`src/rtl/mem_pkg.sv`:
```
// Shared types and defaults for the MEM-stage SRAM controller and its address map.
package mem_pkg;

    localparam int unsigned DEF_BASE_ADDR = 1024;
    localparam int unsigned DEF_SRAM_AW   = 18;
    // Wide enough for a phase of up to eight cycles (WAIT_CYCLES 1..7).
    localparam int unsigned PH_CNT_W      = 3;

    typedef enum logic [1:0] {
        IDLE,
        LO,
        HI,
        DONE
    } sram_state_t;

endpackage

```
`src/rtl/sram_mem_ctrl_if.sv`:
```
// Pipeline-side memory request bus between the MEM stage and the SRAM controller.
interface sram_mem_ctrl_if;

    logic        wr_en;
    logic        rd_en;
    logic [31:0] address;
    logic [31:0] write_data;
    logic [31:0] read_data;
    logic        ready;

    modport master (
        output wr_en, rd_en, address, write_data,
        input  read_data, ready
    );

    modport slave (
        input  wr_en, rd_en, address, write_data,
        output read_data, ready
    );

endinterface

```
`src/rtl/sram_mem_ctrl_addr_map.sv`:
```
// Byte address to SRAM half-word address; shared with the cache fill path.
module sram_addr_map
    import mem_pkg::*;
#(
    parameter logic [31:0] BASE_ADDR = 32'(DEF_BASE_ADDR),
    parameter int unsigned SRAM_AW   = DEF_SRAM_AW
) (
    input  logic [31:0]        address,
    input  logic               half,
    output logic [SRAM_AW-1:0] sram_addr
);

    logic [31:0] offset;
    logic        unused_offset_bits;

    // Word index is offset[31:2]; bits above the SRAM size wrap away.
    always_comb begin
        offset    = address - BASE_ADDR;
        sram_addr = {offset[SRAM_AW:2], half};
    end

    assign unused_offset_bits = ^{offset[31:SRAM_AW+1], offset[1:0]};

endmodule

```
`src/rtl/sram_mem_ctrl.sv`:
```
// MEM-stage controller: splits each 32-bit load/store into two 16-bit async SRAM
// accesses, holding ready low so the pipeline freezes until the access completes.
module sram_mem_ctrl
    import mem_pkg::*;
#(
    parameter logic [31:0] BASE_ADDR   = 32'(DEF_BASE_ADDR),
    parameter int unsigned WAIT_CYCLES = 1,
    parameter int unsigned SRAM_AW     = DEF_SRAM_AW
) (
    input  logic               clk,
    input  logic               rst_n,
    sram_mem_ctrl_if.slave     bus,
    output logic [SRAM_AW-1:0] sram_addr,
    output logic [15:0]        sram_dq_o,
    input  logic [15:0]        sram_dq_i,
    output logic               sram_dq_oe,
    output logic               sram_we_n,
    output logic               sram_oe_n
);

    localparam logic [PH_CNT_W-1:0] LAST = PH_CNT_W'(WAIT_CYCLES);

    sram_state_t         state, nxt_state;
    logic [PH_CNT_W-1:0] cnt, nxt_cnt;
    logic                is_wr, nxt_wr;
    logic                req, phase_last;
    logic [15:0]         lo_q;
    logic [SRAM_AW-1:0]  map_addr, addr_d;
    logic [15:0]         dq_o_d;
    logic                dq_oe_d, we_n_d, oe_n_d;

    assign req       = bus.wr_en | bus.rd_en;
    assign bus.ready = ~req | (state == DONE);

    sram_addr_map #(
        .BASE_ADDR (BASE_ADDR),
        .SRAM_AW   (SRAM_AW)
    ) u_addr_map (
        .address   (bus.address),
        .half      (nxt_state == HI),
        .sram_addr (map_addr)
    );

    always_ff @(posedge clk or negedge rst_n) begin
        if (!rst_n) begin
            state         <= IDLE;
            cnt           <= '0;
            is_wr         <= 1'b0;
            lo_q          <= '0;
            bus.read_data <= '0;
            sram_addr     <= '0;
            sram_dq_o     <= '0;
            sram_dq_oe    <= 1'b0;
            sram_we_n     <= 1'b1;
            sram_oe_n     <= 1'b1;
        end else begin
            state      <= nxt_state;
            cnt        <= nxt_cnt;
            is_wr      <= nxt_wr;
            sram_addr  <= addr_d;
            sram_dq_o  <= dq_o_d;
            sram_dq_oe <= dq_oe_d;
            sram_we_n  <= we_n_d;
            sram_oe_n  <= oe_n_d;
            if (!is_wr && phase_last) begin
                if (state == LO) lo_q <= sram_dq_i;
                if (state == HI) bus.read_data <= {sram_dq_i, lo_q};
            end
        end
    end

    always_comb begin
        nxt_state  = state;
        nxt_cnt    = '0;
        nxt_wr     = is_wr;
        phase_last = (cnt == LAST);
        case (state)
            IDLE: if (req) begin
                nxt_state = LO;
                nxt_wr    = bus.wr_en;
            end
            LO:   if (phase_last) nxt_state = HI;
                  else            nxt_cnt   = cnt + 1'b1;
            HI:   if (phase_last) nxt_state = DONE;
                  else            nxt_cnt   = cnt + 1'b1;
            DONE: nxt_state = IDLE;
            default: nxt_state = IDLE;
        endcase
    end

    // Pad controls are registered, so they are derived from the upcoming state and count.
    always_comb begin
        addr_d  = sram_addr;
        dq_o_d  = '0;
        dq_oe_d = 1'b0;
        we_n_d  = 1'b1;
        oe_n_d  = 1'b1;
        if (nxt_state == LO || nxt_state == HI) begin
            if (nxt_state != state) addr_d = map_addr;
            if (nxt_wr) begin
                dq_oe_d = 1'b1;
                we_n_d  = (nxt_cnt == LAST);
                dq_o_d  = (nxt_state == HI) ? bus.write_data[31:16] : bus.write_data[15:0];
            end else begin
                oe_n_d  = 1'b0;
            end
        end
    end

endmodule
```
`src/flat_wrapper.sv`:
```
// flat-port wrapper written by rule: the top's interface ports become plain ports
module sram_mem_ctrl_flat import mem_pkg::*;
#(
    parameter logic [31:0] BASE_ADDR   = 32'(DEF_BASE_ADDR),
    parameter int unsigned WAIT_CYCLES = 1,
    parameter int unsigned SRAM_AW     = DEF_SRAM_AW
)
  (clk, rst_n, sram_addr, sram_dq_o, sram_dq_i, sram_dq_oe, sram_we_n, sram_oe_n, bus_wr_en, bus_rd_en, bus_address, bus_write_data, bus_read_data, bus_ready);
  sram_mem_ctrl_if bus_i ();
  input  logic clk;
  input  logic rst_n;
  output logic [SRAM_AW-1:0] sram_addr;
  output logic [15:0] sram_dq_o;
  input  logic [15:0] sram_dq_i;
  output logic sram_dq_oe;
  output logic sram_we_n;
  output logic sram_oe_n;
  input wire logic [$bits(bus_i.wr_en)-1:0] bus_wr_en;
  input wire logic [$bits(bus_i.rd_en)-1:0] bus_rd_en;
  input wire logic [$bits(bus_i.address)-1:0] bus_address;
  input wire logic [$bits(bus_i.write_data)-1:0] bus_write_data;
  output wire logic [$bits(bus_i.read_data)-1:0] bus_read_data;
  output wire logic [$bits(bus_i.ready)-1:0] bus_ready;
  assign bus_i.wr_en = bus_wr_en;
  assign bus_i.rd_en = bus_rd_en;
  assign bus_i.address = bus_address;
  assign bus_i.write_data = bus_write_data;
  assign bus_read_data = bus_i.read_data;
  assign bus_ready = bus_i.ready;
  sram_mem_ctrl #(.BASE_ADDR(BASE_ADDR), .WAIT_CYCLES(WAIT_CYCLES), .SRAM_AW(SRAM_AW)) u_core (.clk(clk), .rst_n(rst_n), .bus(bus_i), .sram_addr(sram_addr), .sram_dq_o(sram_dq_o), .sram_dq_i(sram_dq_i), .sram_dq_oe(sram_dq_oe), .sram_we_n(sram_we_n), .sram_oe_n(sram_oe_n));
endmodule
```
`config.mk`:
```
export PLATFORM = asap7
export DESIGN_NAME = sram_mem_ctrl_flat
export DESIGN_NICKNAME = d
export VERILOG_FILES = /design/src/rtl/mem_pkg.sv /design/src/rtl/sram_mem_ctrl_if.sv /design/src/rtl/sram_mem_ctrl_addr_map.sv /design/src/rtl/sram_mem_ctrl.sv /design/src/flat_wrapper.sv
export SDC_FILE = /design/constraint.sdc
export NUM_CORES = 1
export LEC_CHECK = 0
export ABC_CLOCK_PERIOD_IN_PS = 338
export BUFFER_PORTS_ARGS = -buffer_cell BUFx4_ASAP7_75t_R
export CORE_ASPECT_RATIO = 2
export CORE_MARGIN = 1
export CORE_UTILIZATION = 50
export CORNER = TC
export DETAILED_ROUTE_END_ITERATION = 6
export GPL_ROUTABILITY_DRIVEN = 1
export PLACE_DENSITY = 0.79
export SETUP_SLACK_MARGIN = 20.0
export SYNTH_ARGS = -nofsm -noshare
export SYNTH_HDL_FRONTEND = slang
export SYNTH_SLANG_ARGS = --single-unit
```
`constraint.sdc`:
```
# times in ps, capacitances in fF
create_clock -name clk -period 338 [get_ports clk]
set_input_delay 33.8 -clock clk [delete_from_list [all_inputs] [get_ports clk]]
set_output_delay 33.8 -clock clk [all_outputs]
set_load 2 [all_outputs]
```
==> qor.txt, run 1 <==
status - completed
DRC - 0
P_leak - 62.5 nW
dominant synthesized flop cell - DFFASRHQNx1
Mapped Cells - 420
most common cell in the netlist - DFFASRHQNx1
area delta synth->final - 37.1%
diodes inserted - 0
WL/cell - 1.70 um
number of global-route vias before repair - 4406
die footprint - 177 um^2
RSZ-0062 raised after global routing - false
DP Cell Count - 747
M4 wire len - 105 um
MaxCap Viol Count - 0
GPL Wtd Cong - 0.544
Die Ht - 17.9 um
Routed WL - 1330 um
setup slack, reg-to-reg - 41 ps
post-synthesis sequential area ratio - 0.549
Fmax achieved - 3.37 GHz
fin crit period - 297 ps
CTS tree - built
nets - 748
CTS H-tree depth - 3
Avg Inst Size Synth - 0.150 um^2
first-pass GRT wire length - 2120 um
largest area contributor in the netlist - DFFASRHQNx1
Area contributors post-synth - DFFASRHQNx1, OA21x2, INVx1
Post-synth ARST share - 1.00
CP max stage delay - 100 ps
CP arrival - 345 ps
Slowest cell on crit path - DFFASRHQNx1
critical-path cell list - INVx3 > AND5x1 > BUFx6f > AND2x2 > AO21x1
fin area - 86.1 um^2
boundary pin count - 154
Max VDD drop - 4.17 mV
Synth top area share - 0.549
fin cells - 785
data required time at the worst endpoint - 386 ps
Hold Path Class - in -> reg
register bit total from synthesis - 91
DR iter-0 viols - 91
Clock transition at path regs - 28 ps
Clock Latency Late Sink - 65 ps
crit path kind - reg -> reg
synth unique cells - 31
YS warnings - 1
Remaining Overflow, GRT - 0
first-pass iteration count of the detailed router - 3
Pwr Total - 1.63 mW
# rows - 58
GRT Overall Usage - 0.0935
CP Launch Type - flop
M3 WL - 723 um
fin crit share - 0.879
DP HPWL - 1020 um
Hold Vio Cnt, Final - 0
CTS Buf Count - 9
share of layout cells above drive strength 1 - 0.428
gr busiest metal - M3
Min Hold Slack - 4.08 ps
post-DR vias/cell - 5.85
Worst Skew - 4.75 ps
CP Max Fanout - 48
initial cell density of the core - 0.509
Slew HR - 0.635
setup ws final - 41.1 ps
Vias - 4590
clock sinks - 91
placed cell area - 82.4 um^2
Buffers on Ports - 138
Place WS - 49.1 ps
core box area - 123 um^2
Max Slew Vio Count - 0
M3 Use GR - 0.207
chip width - 9.93 um
Pwr Density - 18900 mW/mm^2
GR Util M4 - 0.0243
most instantiated cells after synthesis - DFFASRHQNx1, INVx1, OA21x2
CP endpoint kind - flop
Detail Route Antenna Nets - 0
Slew @ Worst Pin - 117 ps
WL M2 - 387 um
GRT M2 Usage - 0.169
CTS Root Cell - BUFx4
Setup-failing EPs final - 0
CTS resizes - 0
total negative slack - 0 ps
fin util - 0.697
cell area after synthesis - 62.8 um^2
largest net degree at the start of global routing - 49
maximum root-to-sink buffer count - 2
[cells by family (layout without fill, tap and decap cells)]
kind of cell | count (synthesis) | after routing | share of synthesized area
buffers and inverters | 102 | 261 | 0.0959
AND/OR/NAND/NOR | 102 | 102 | 0.149
flip-flops | 91 | 91 | 0.549
AO/OA/AOI/OAI | 118 | 118 | 0.190
XOR/XNOR | 6 | 6 | 0.0156
other | 1 | 91 | 0.000696
[sequential cells by signal, indices dropped and copies added, names as in the netlist]
register,cells
u_core.sram_oe_n,1
u_core.state,2
u_core.is_wr,1
u_core.bus.read_data,32
u_core.sram_dq_oe,1
u_core.sram_we_n,1
u_core.lo_q,16
u_core.cnt,3
u_core.sram_addr,18
u_core.sram_dq_o,16
[routing by layer]
metal,part of all wire,up-vias
M4,0.079,107
M6,0,0
M5,0.087,0
M1,-,1741
M3,0.54,276
M7,0,-
M2,0.29,2466
[worst paths after layout]
kind	endpoint	cells after the start	start
max	u_core.bus.read_data[29]	5	u_core.cnt[0]
min	u_core.sram_addr[2]	3	bus_address[3]
max reg2reg	u_core.bus.read_data[29]	5	u_core.cnt[0]
min reg2reg	u_core.sram_addr[9]	1	u_core.sram_addr[9]
max in group asynchronous	u_core.sram_dq_oe	4	rst_n
min in group asynchronous	u_core.sram_dq_o[4]	3	rst_n
[timing repair]
item	in CTS	in global routing
endpoints found under the hold margin	59	2
endpoints found under the setup margin	0	0
hold buffers	20	2
setup buffers	0	0
[critical path, delay by kind of cell, from the launching register on]
kind | cells | cell delay (ps)
compound gates | 1 | 17
simple gates | 2 | 80
flops | 1 | 100
buf+inv | 2 | 68
[final cells by class]
type / instances / area [um^2]
clock inverters: 5 / 0.714
flip-flops and latches: 91 / 34.5
repair buffers: 169 / 16.6
inverters: 76 / 3.35
multi-input cells: 226 / 22.2
tie cells: 91 / 3.98
fillers: 613 / 37.4
well taps: 116 / 3.38
clock buffers: 11 / 1.33
[cell usage in the layout, fill, tap and decap left out, types with 3 or more instances in the layout]
cell type and instances:
OR5x1 3, OAI21x1 7, BUFx4 147, AO21x1 32
OR3x1 7, DFFASRHQNx1 91, NAND2x1 33, AND3x1 28
TIEHIx1 91, INVx1 75, AOI21x1 4, AND2x2 18
BUFx3 7, OR4x1 3, OA21x2 71, AND4x1 4
XNOR2x2 4, BUFx2 22
[power by group]
group          switching (mW)  internal [mW]
logic                   0.383          0.446
clock network           0.116         0.0819
registers              0.0716          0.531
No activity file was read; power rests on OpenSTA's default activity.
==> run 2, diff against run 1 <==
--- a/config.mk
+++ b/config.mk
@@ -9,11 +9,11 @@
 export BUFFER_PORTS_ARGS = -buffer_cell BUFx4_ASAP7_75t_R
 export CORE_ASPECT_RATIO = 2
 export CORE_MARGIN = 1
-export CORE_UTILIZATION = 50
+export CORE_UTILIZATION = 52
 export CORNER = TC
 export DETAILED_ROUTE_END_ITERATION = 6
 export GPL_ROUTABILITY_DRIVEN = 1
-export PLACE_DENSITY = 0.79
+export PLACE_DENSITY = 0.81
 export SETUP_SLACK_MARGIN = 20.0
 export SYNTH_ARGS = -nofsm -noshare
 export SYNTH_HDL_FRONTEND = slang
==> run 2 against run 1 <==
Worst setup slack lost 0.74 ps. Flip-flop and latch count did not move. Sequential share of layout area up 0.50 points. Critical path depth unchanged. Sequential power about the same. Clock skew is 1.0 ps lower. Clock power down 16%. Clock-buffer cell count down 1. Critical endpoint is now u_core.bus.read_data[28].
==> qor.txt, run 2 (synthesized netlist as in run 1, its figures left out) <==
first-pass iteration count of the detailed router - 3 (unchanged)
chip width - 9.77 um (-1.6%)
CP arrival - 344 ps (about the same)
core box area - 119 um^2 (-3.7%)
diodes inserted - 0 (unchanged)
DRC - 0 (unchanged)
Clock Latency Late Sink - 63 ps (-2 ps)
CP Max Fanout - 48 (unchanged)
internal power - 1.04 mW (-1.9%)
max reg flops - 32 (unchanged)
Clk pwr share - 0.104 (-0.017)
CTS H-tree depth - 3 (unchanged)
CP Launch Type - flop
maximum root-to-sink buffer count - 2 (unchanged)
multi-input logic area - 22.2 um^2 (unchanged)
Vias - 4579 (-0.24%)
fin util - 0.715 (+0.0182)
nets - 743 (-0.67%)
# rows - 57 (-1.7%)
Max VDD drop - 4.64 mV (+11%)
switching pwr - 0.559 mW (-2.0%)
Hold Vio Cnt, Final - 0 (unchanged)
area delta synth->final - 35.4%
data required time at the worst endpoint - 384 ps (about the same)
total negative slack - 0 ps (unchanged)
Setup-failing EPs final - 0 (unchanged)
Max Slew Vio Count - 0 (unchanged)
Comb power frac - 0.517 (+0.008)
DP HPWL - 1010 um (-0.77%)
WL/cell - 1.70 um (+0.48%)
Slew @ Worst Pin - 180 ps (+62.8 ps)
hold buffer count at cts - 17 (-15%)
CTS resizes - 0 (unchanged)
Routed WL - 1320 um (-0.68%)
die footprint - 171 um^2 (-3.3%)
register area - 34.5 um^2 (unchanged)
MaxCap Viol Count - 0 (unchanged)
RSZ-0062 raised after global routing - false
Clock transition at path regs - 26 ps (-2 ps)
Filler cells - 598 (-2.4%)
status - completed
Die Ht - 17.5 um (-1.7%)
CP endpoint kind - flop
post-DR vias/cell - 5.90 (+0.92%)
first-pass GRT wire length - 2150 um (+1.2%)
boundary pin count - 154 (unchanged)
top flop regs - u_core.bus.read_data: 32 flops, u_core.sram_addr: 18 flops
P_leak - 61.4 nW (-1.8%)
clock sinks - 91 (unchanged)
commonest non-fill, non-tap cells in the layout - BUFx4, DFFASRHQNx1, TIEHIx1
Sequential Power Share - 0.378 (+0.008)
Slew HR - 0.438 (-0.196)
largest net degree at the start of global routing - 62 (+27%)
Remaining Overflow, GRT - 0 (unchanged)
sw frac - 0.350 (about the same)
GPL Wtd Cong - 0.533 (-2.2%)
GRT Overall Usage - 0.0977 (+0.00426)
initial cell density of the core - 0.529 (+0.0198)
fin crit period - 298 ps (+0.744 ps)
crit path kind - reg -> reg
CTS Root Cell - BUFx4
share of layout cells above drive strength 1 - 0.421 (-0.00605)
Pwr Density - 18800 mW/mm^2 (-0.71%)
Buffers on Ports - 138 (unchanged)
CTS tree - built
Hold Path Class - in -> reg
post-CTS setup buffer count - 0 (unchanged)
fin crit share - 0.881 (+0.00220)
CTS Buf Count - 9 (unchanged)
Worst Skew - 3.73 ps (-1.03 ps)
commonest non-fill, non-tap cell in the layout - BUFx4
DR iter-0 viols - 115 (+26%)
Reg with most FFs - u_core.bus.read_data
Detail Route Antenna Nets - 0 (unchanged)
Fmax achieved - 3.36 GHz (-0.25%)
number of global-route vias before repair - 4659 (+5.7%)
## run 2: changes by cell type in the layout (fill, tap and decap cells not counted), sizes merged
cell     delta
CKINVDC     -1
BUF         -6
## run 2: layout make-up
class,instances,share of cell area
clock inverters,4,0.00394
inverters,76,0.0394
well taps,114,0.0391
tie cells,91,0.0468
flip-flops and latches,91,0.406
repair buffers,164,0.191
multi-input cells,226,0.262
clock buffers,10,0.0129
## run 2: worst paths after layout
check | slack (ps) | cells past startpoint | endpoint | from
min in group asynchronous | 12 | 3 | u_core.bus.read_data[11] | rst_n
max in group asynchronous | 206 | 4 | u_core.lo_q[12] | rst_n
setup / recovery | 40 | 5 | u_core.bus.read_data[28] | u_core.cnt[0]
hold / removal | 5 | 3 | u_core.sram_addr[3] | bus_address[4]
setup reg to reg | 40 | 5 | u_core.bus.read_data[28] | u_core.cnt[0]
hold reg to reg | 58 | 1 | u_core.sram_addr[9] | u_core.sram_addr[9]
## run 2: power groups by stage
| stage | registers [mW] | clock network [mW] | logic [mW] |
|---|---|---|---|
| after floorplan | 0.602 | 0 | 0.591 |
| after global placement | 0.612 | 0 | 0.814 |
| after detailed placement | 0.616 | 0 | 0.824 |
| after CTS | 0.605 | 0.169 | 0.831 |
| after global routing | 0.613 | 0.177 | 0.865 |
| final | 0.604 | 0.167 | 0.827 |
## run 2: stage by stage
stage / area [um^2] / setup slack, ps / power (mW) / cells / hold slack, ps
global placement: 82.2 / 53.2 / 1.43 / 743 / 58.2
finish: 85.0 / 40.3 / 1.60 / 776 / 5.29
CTS: 84.9 / 45.9 / 1.61 / 774 / 0.584
floorplan: 66.7 / 74.4 / 1.19 / 510 / 7.13
global route: 85.0 / 33.2 / 1.65 / 776 / 0.183
detailed placement: 82.2 / 50.0 / 1.44 / 743 / 58.5
## run 2: routing by layer
layer | wire [um] | share of wire | vias up | track usage
M1 | - | - | 1729 | -
M2 | 381 | 0.29 | 2456 | 0.175
M3 | 723 | 0.55 | 296 | 0.217
M4 | 100 | 0.076 | 98 | 0.0278
M5 | 118 | 0.089 | 0 | 0.0591
M6 | 0 | 0 | 0 | 0
M7 | 0 | 0 | - | 0
## run 2: critical path, cell delays in order, from the launching register on
cell and delay, ps:
DFFASRHQNx1 99, INVx3 29, AND5x1 46, BUFx6f 35, AND2x2 35, AO21x1 17
==> run 3, diff against run 2 <==
==> constraint.sdc (replaced) <==
# times in ps, capacitances in fF
create_clock -name clk -period 338 [get_ports clk]
set_input_delay 16.9 -clock clk [delete_from_list [all_inputs] [get_ports clk]]
set_output_delay 16.9 -clock clk [all_outputs]
set_load 2 [all_outputs]
==> run 3 against run 2 <==
The run now ends with hold timing unresolved. Global-route usage up 0.71 points. First-iteration DRC count down 33%. Final area grew 5.7%. Largest power group unchanged. Worst hold slack worse by 5.4 ps. Fmax increased by 0.18%. Critical path depth unchanged.
==> qor.txt, run 3 (synthesized netlist as in run 1, its figures left out) <==
Clock transition at path regs - 26 ps (about the same)
CP endpoint kind - flop
Min Hold Slack - -0.137 ps (-5.43 ps)
Max VDD drop - 4.06 mV (-12%)
Pwr Density - 18300 mW/mm^2 (-2.4%)
Detail Route Antenna Nets - 0 (unchanged)
largest net degree at the start of global routing - 49 (-21%)
placed cell area - 82.2 um^2 (unchanged)
CP arrival - 345 ps (about the same)
CP Launch Type - flop
fin crit share - 0.879 (-0.00156)
crit path launch - u_core.cnt[0]
MaxCap Viol Count - 0 (unchanged)
diodes inserted - 0 (unchanged)
WL M2 - 404 um (+6.0%)
failing checks - hold timing
maximum root-to-sink buffer count - 2 (unchanged)
Remaining Overflow, GRT - 0 (unchanged)
Setup-failing EPs final - 0 (unchanged)
Die Ht - 17.5 um (unchanged)
Slowest cell on crit path - DFFASRHQNx1
die footprint - 171 um^2 (unchanged)
DP HPWL - 1010 um (about the same)
Slew HR - 0.626 (+0.187)
first-pass iteration count of the detailed router - 4 (+1)
DR iter-0 viols - 77 (-33%)
Critical Path Stages - 5 (unchanged)
CP max stage delay - 99 ps (about the same)
Worst Skew - 4.00 ps (+0.271 ps)
CTS Buf Count - 9 (unchanged)
chip width - 9.77 um (unchanged)
core box area - 119 um^2 (unchanged)
status - finished, violations left
Reg with most FFs - u_core.bus.read_data
area delta synth->final - 43.1%
Filler cells - 544 (-9.0%)
uppermost layer routed - M5
post-DR vias/cell - 5.87 (-0.45%)
crit path kind - reg -> reg
WL/cell - 1.69 um (-0.64%)
# rows - 57 (unchanged)
clock sinks - 91 (unchanged)
DP Cell Count - 743 (unchanged)
critical-path cell list - INVx3 > AND5x1 > BUFx6f > AND2x2 > AO21x1
CTS H-tree depth - 3 (unchanged)
CTS Root Cell - BUFx4
fin area - 89.9 um^2 (+5.7%)
boundary pin count - 154 (unchanged)
fin cells - 843 (+8.6%)
Clock Latency Late Sink - 64 ps (about the same)
commonest non-fill, non-tap cells in the layout - BUFx4, DFFASRHQNx1, TIEHIx1
M3 WL - 820 um (+13%)
GPL Wtd Cong - 0.539 (+1.1%)
Slew @ Worst Pin - 120 ps (-60.0 ps)
Max Slew Vio Count - 0 (unchanged)
initial cell density of the core - 0.529 (unchanged)
number of global-route vias before repair - 4948 (+6.2%)
register area - 34.5 um^2 (unchanged)
DRC - 0 (unchanged)
RSZ-0062 raised after global routing - false
P_leak - 66.4 nW (+8.1%)
GRT Overall Usage - 0.105 (+0.00714)
data required time at the worst endpoint - 386 ps (+2 ps)
Fmax achieved - 3.37 GHz (+0.18%)
Routed WL - 1430 um (+7.9%)
nets - 808 (+8.7%)
multi-input logic area - 22.3 um^2 (about the same)
R2R Path Start - u_core.cnt[0]
Vias - 4952 (+8.1%)
first-pass GRT wire length - 2310 um (+7.7%)
post-CTS setup buffer count - 0 (unchanged)
M4 wire len - 101 um (+1.0%)
top flop regs - u_core.bus.read_data: 32 flops, u_core.sram_addr: 18 flops
total negative slack - 0 ps (unchanged)
Hold Vio Cnt, Final - 1 (+1)
Buffers on Ports - 138 (unchanged)
max reg flops - 32 (unchanged)
commonest non-fill, non-tap cell in the layout - BUFx4
Worst Path Buf+Inv - 2 (unchanged)
fin crit period - 297 ps (-0.527 ps)
R2R cell count - 5 (unchanged)
fin util - 0.756 (+0.0409)
share of layout cells above drive strength 1 - 0.476 (+0.0545)
CP Max Fanout - 48 (unchanged)
CTS tree - built
cell family with most CP delay - flip-flops
Hold Path Class - in -> async
## run 3: cell count changes in the layout (fill, tap and decap cells not counted)
cell,previous run,this run
AND4x1,4,3
AND4x2,0,1
BUFx2,19,86
BUFx8,1,0
INVx5,1,0
INVx6,0,2
## run 3: power by group
part	switching [mW]	internal [mW]
clock	0.110	0.0620
combinational	0.398	0.475
sequential	0.0725	0.532
total	0.580	1.07
## run 3: final timing paths
kind	to	slack, ps
worst max-delay path	u_core.bus.read_data[26]	41
worst min-delay path	u_core.bus.read_data[15]	-0.1
max in group asynchronous	u_core.bus.read_data[22]	243
worst min register to register	u_core.sram_addr[12]	56
min in group clk	u_core.sram_addr[11]	4
worst max register to register	u_core.bus.read_data[26]	41
## run 3: per-stage QoR
stage	hold WS, ps	total power [mW]	worst slack (ps)
after floorplan	-9.77	1.19	74.4
after global placement	47.6	1.43	52.7
after detailed placement	47.3	1.44	49.9
after CTS	0.0416	1.65	28.7
after global routing	0.190	1.71	35.2
final	-0.137	1.65	40.8
## run 3: layout make-up
class | instances | area share
inverters | 76 | 0.0373
multi-input cells | 226 | 0.248
flip-flops and latches | 91 | 0.384
well taps | 114 | 0.0370
clock inverters | 5 | 0.00519
repair buffers | 229 | 0.233
clock buffers | 11 | 0.0118
tie cells | 91 | 0.0443
## run 3: repair_timing
| item | CTS | global route |
|---|---|---|
| resized for setup | 0 | 1 |
| endpoints found under the hold margin | 120 | 4 |
| hold buffers | 80 | 4 |
| endpoints found under the setup margin | 0 | 3 |
## run 3: worst register-to-register path, stage by stage (launching register included)
cell and delay, ps:
DFFASRHQNx1 99, INVx3 31, AND5x1 47, BUFx6f 38, AND2x2 50, AO21x1 17
## run 3: routing by layer
metal | global-route usage | vias to the layer above
M1 | - | 1862
M4 | 0.0238 | 100
M7 | 0 | -
M5 | 0.0489 | 0
M6 | 0 | 0
M2 | 0.185 | 2665
M3 | 0.251 | 325
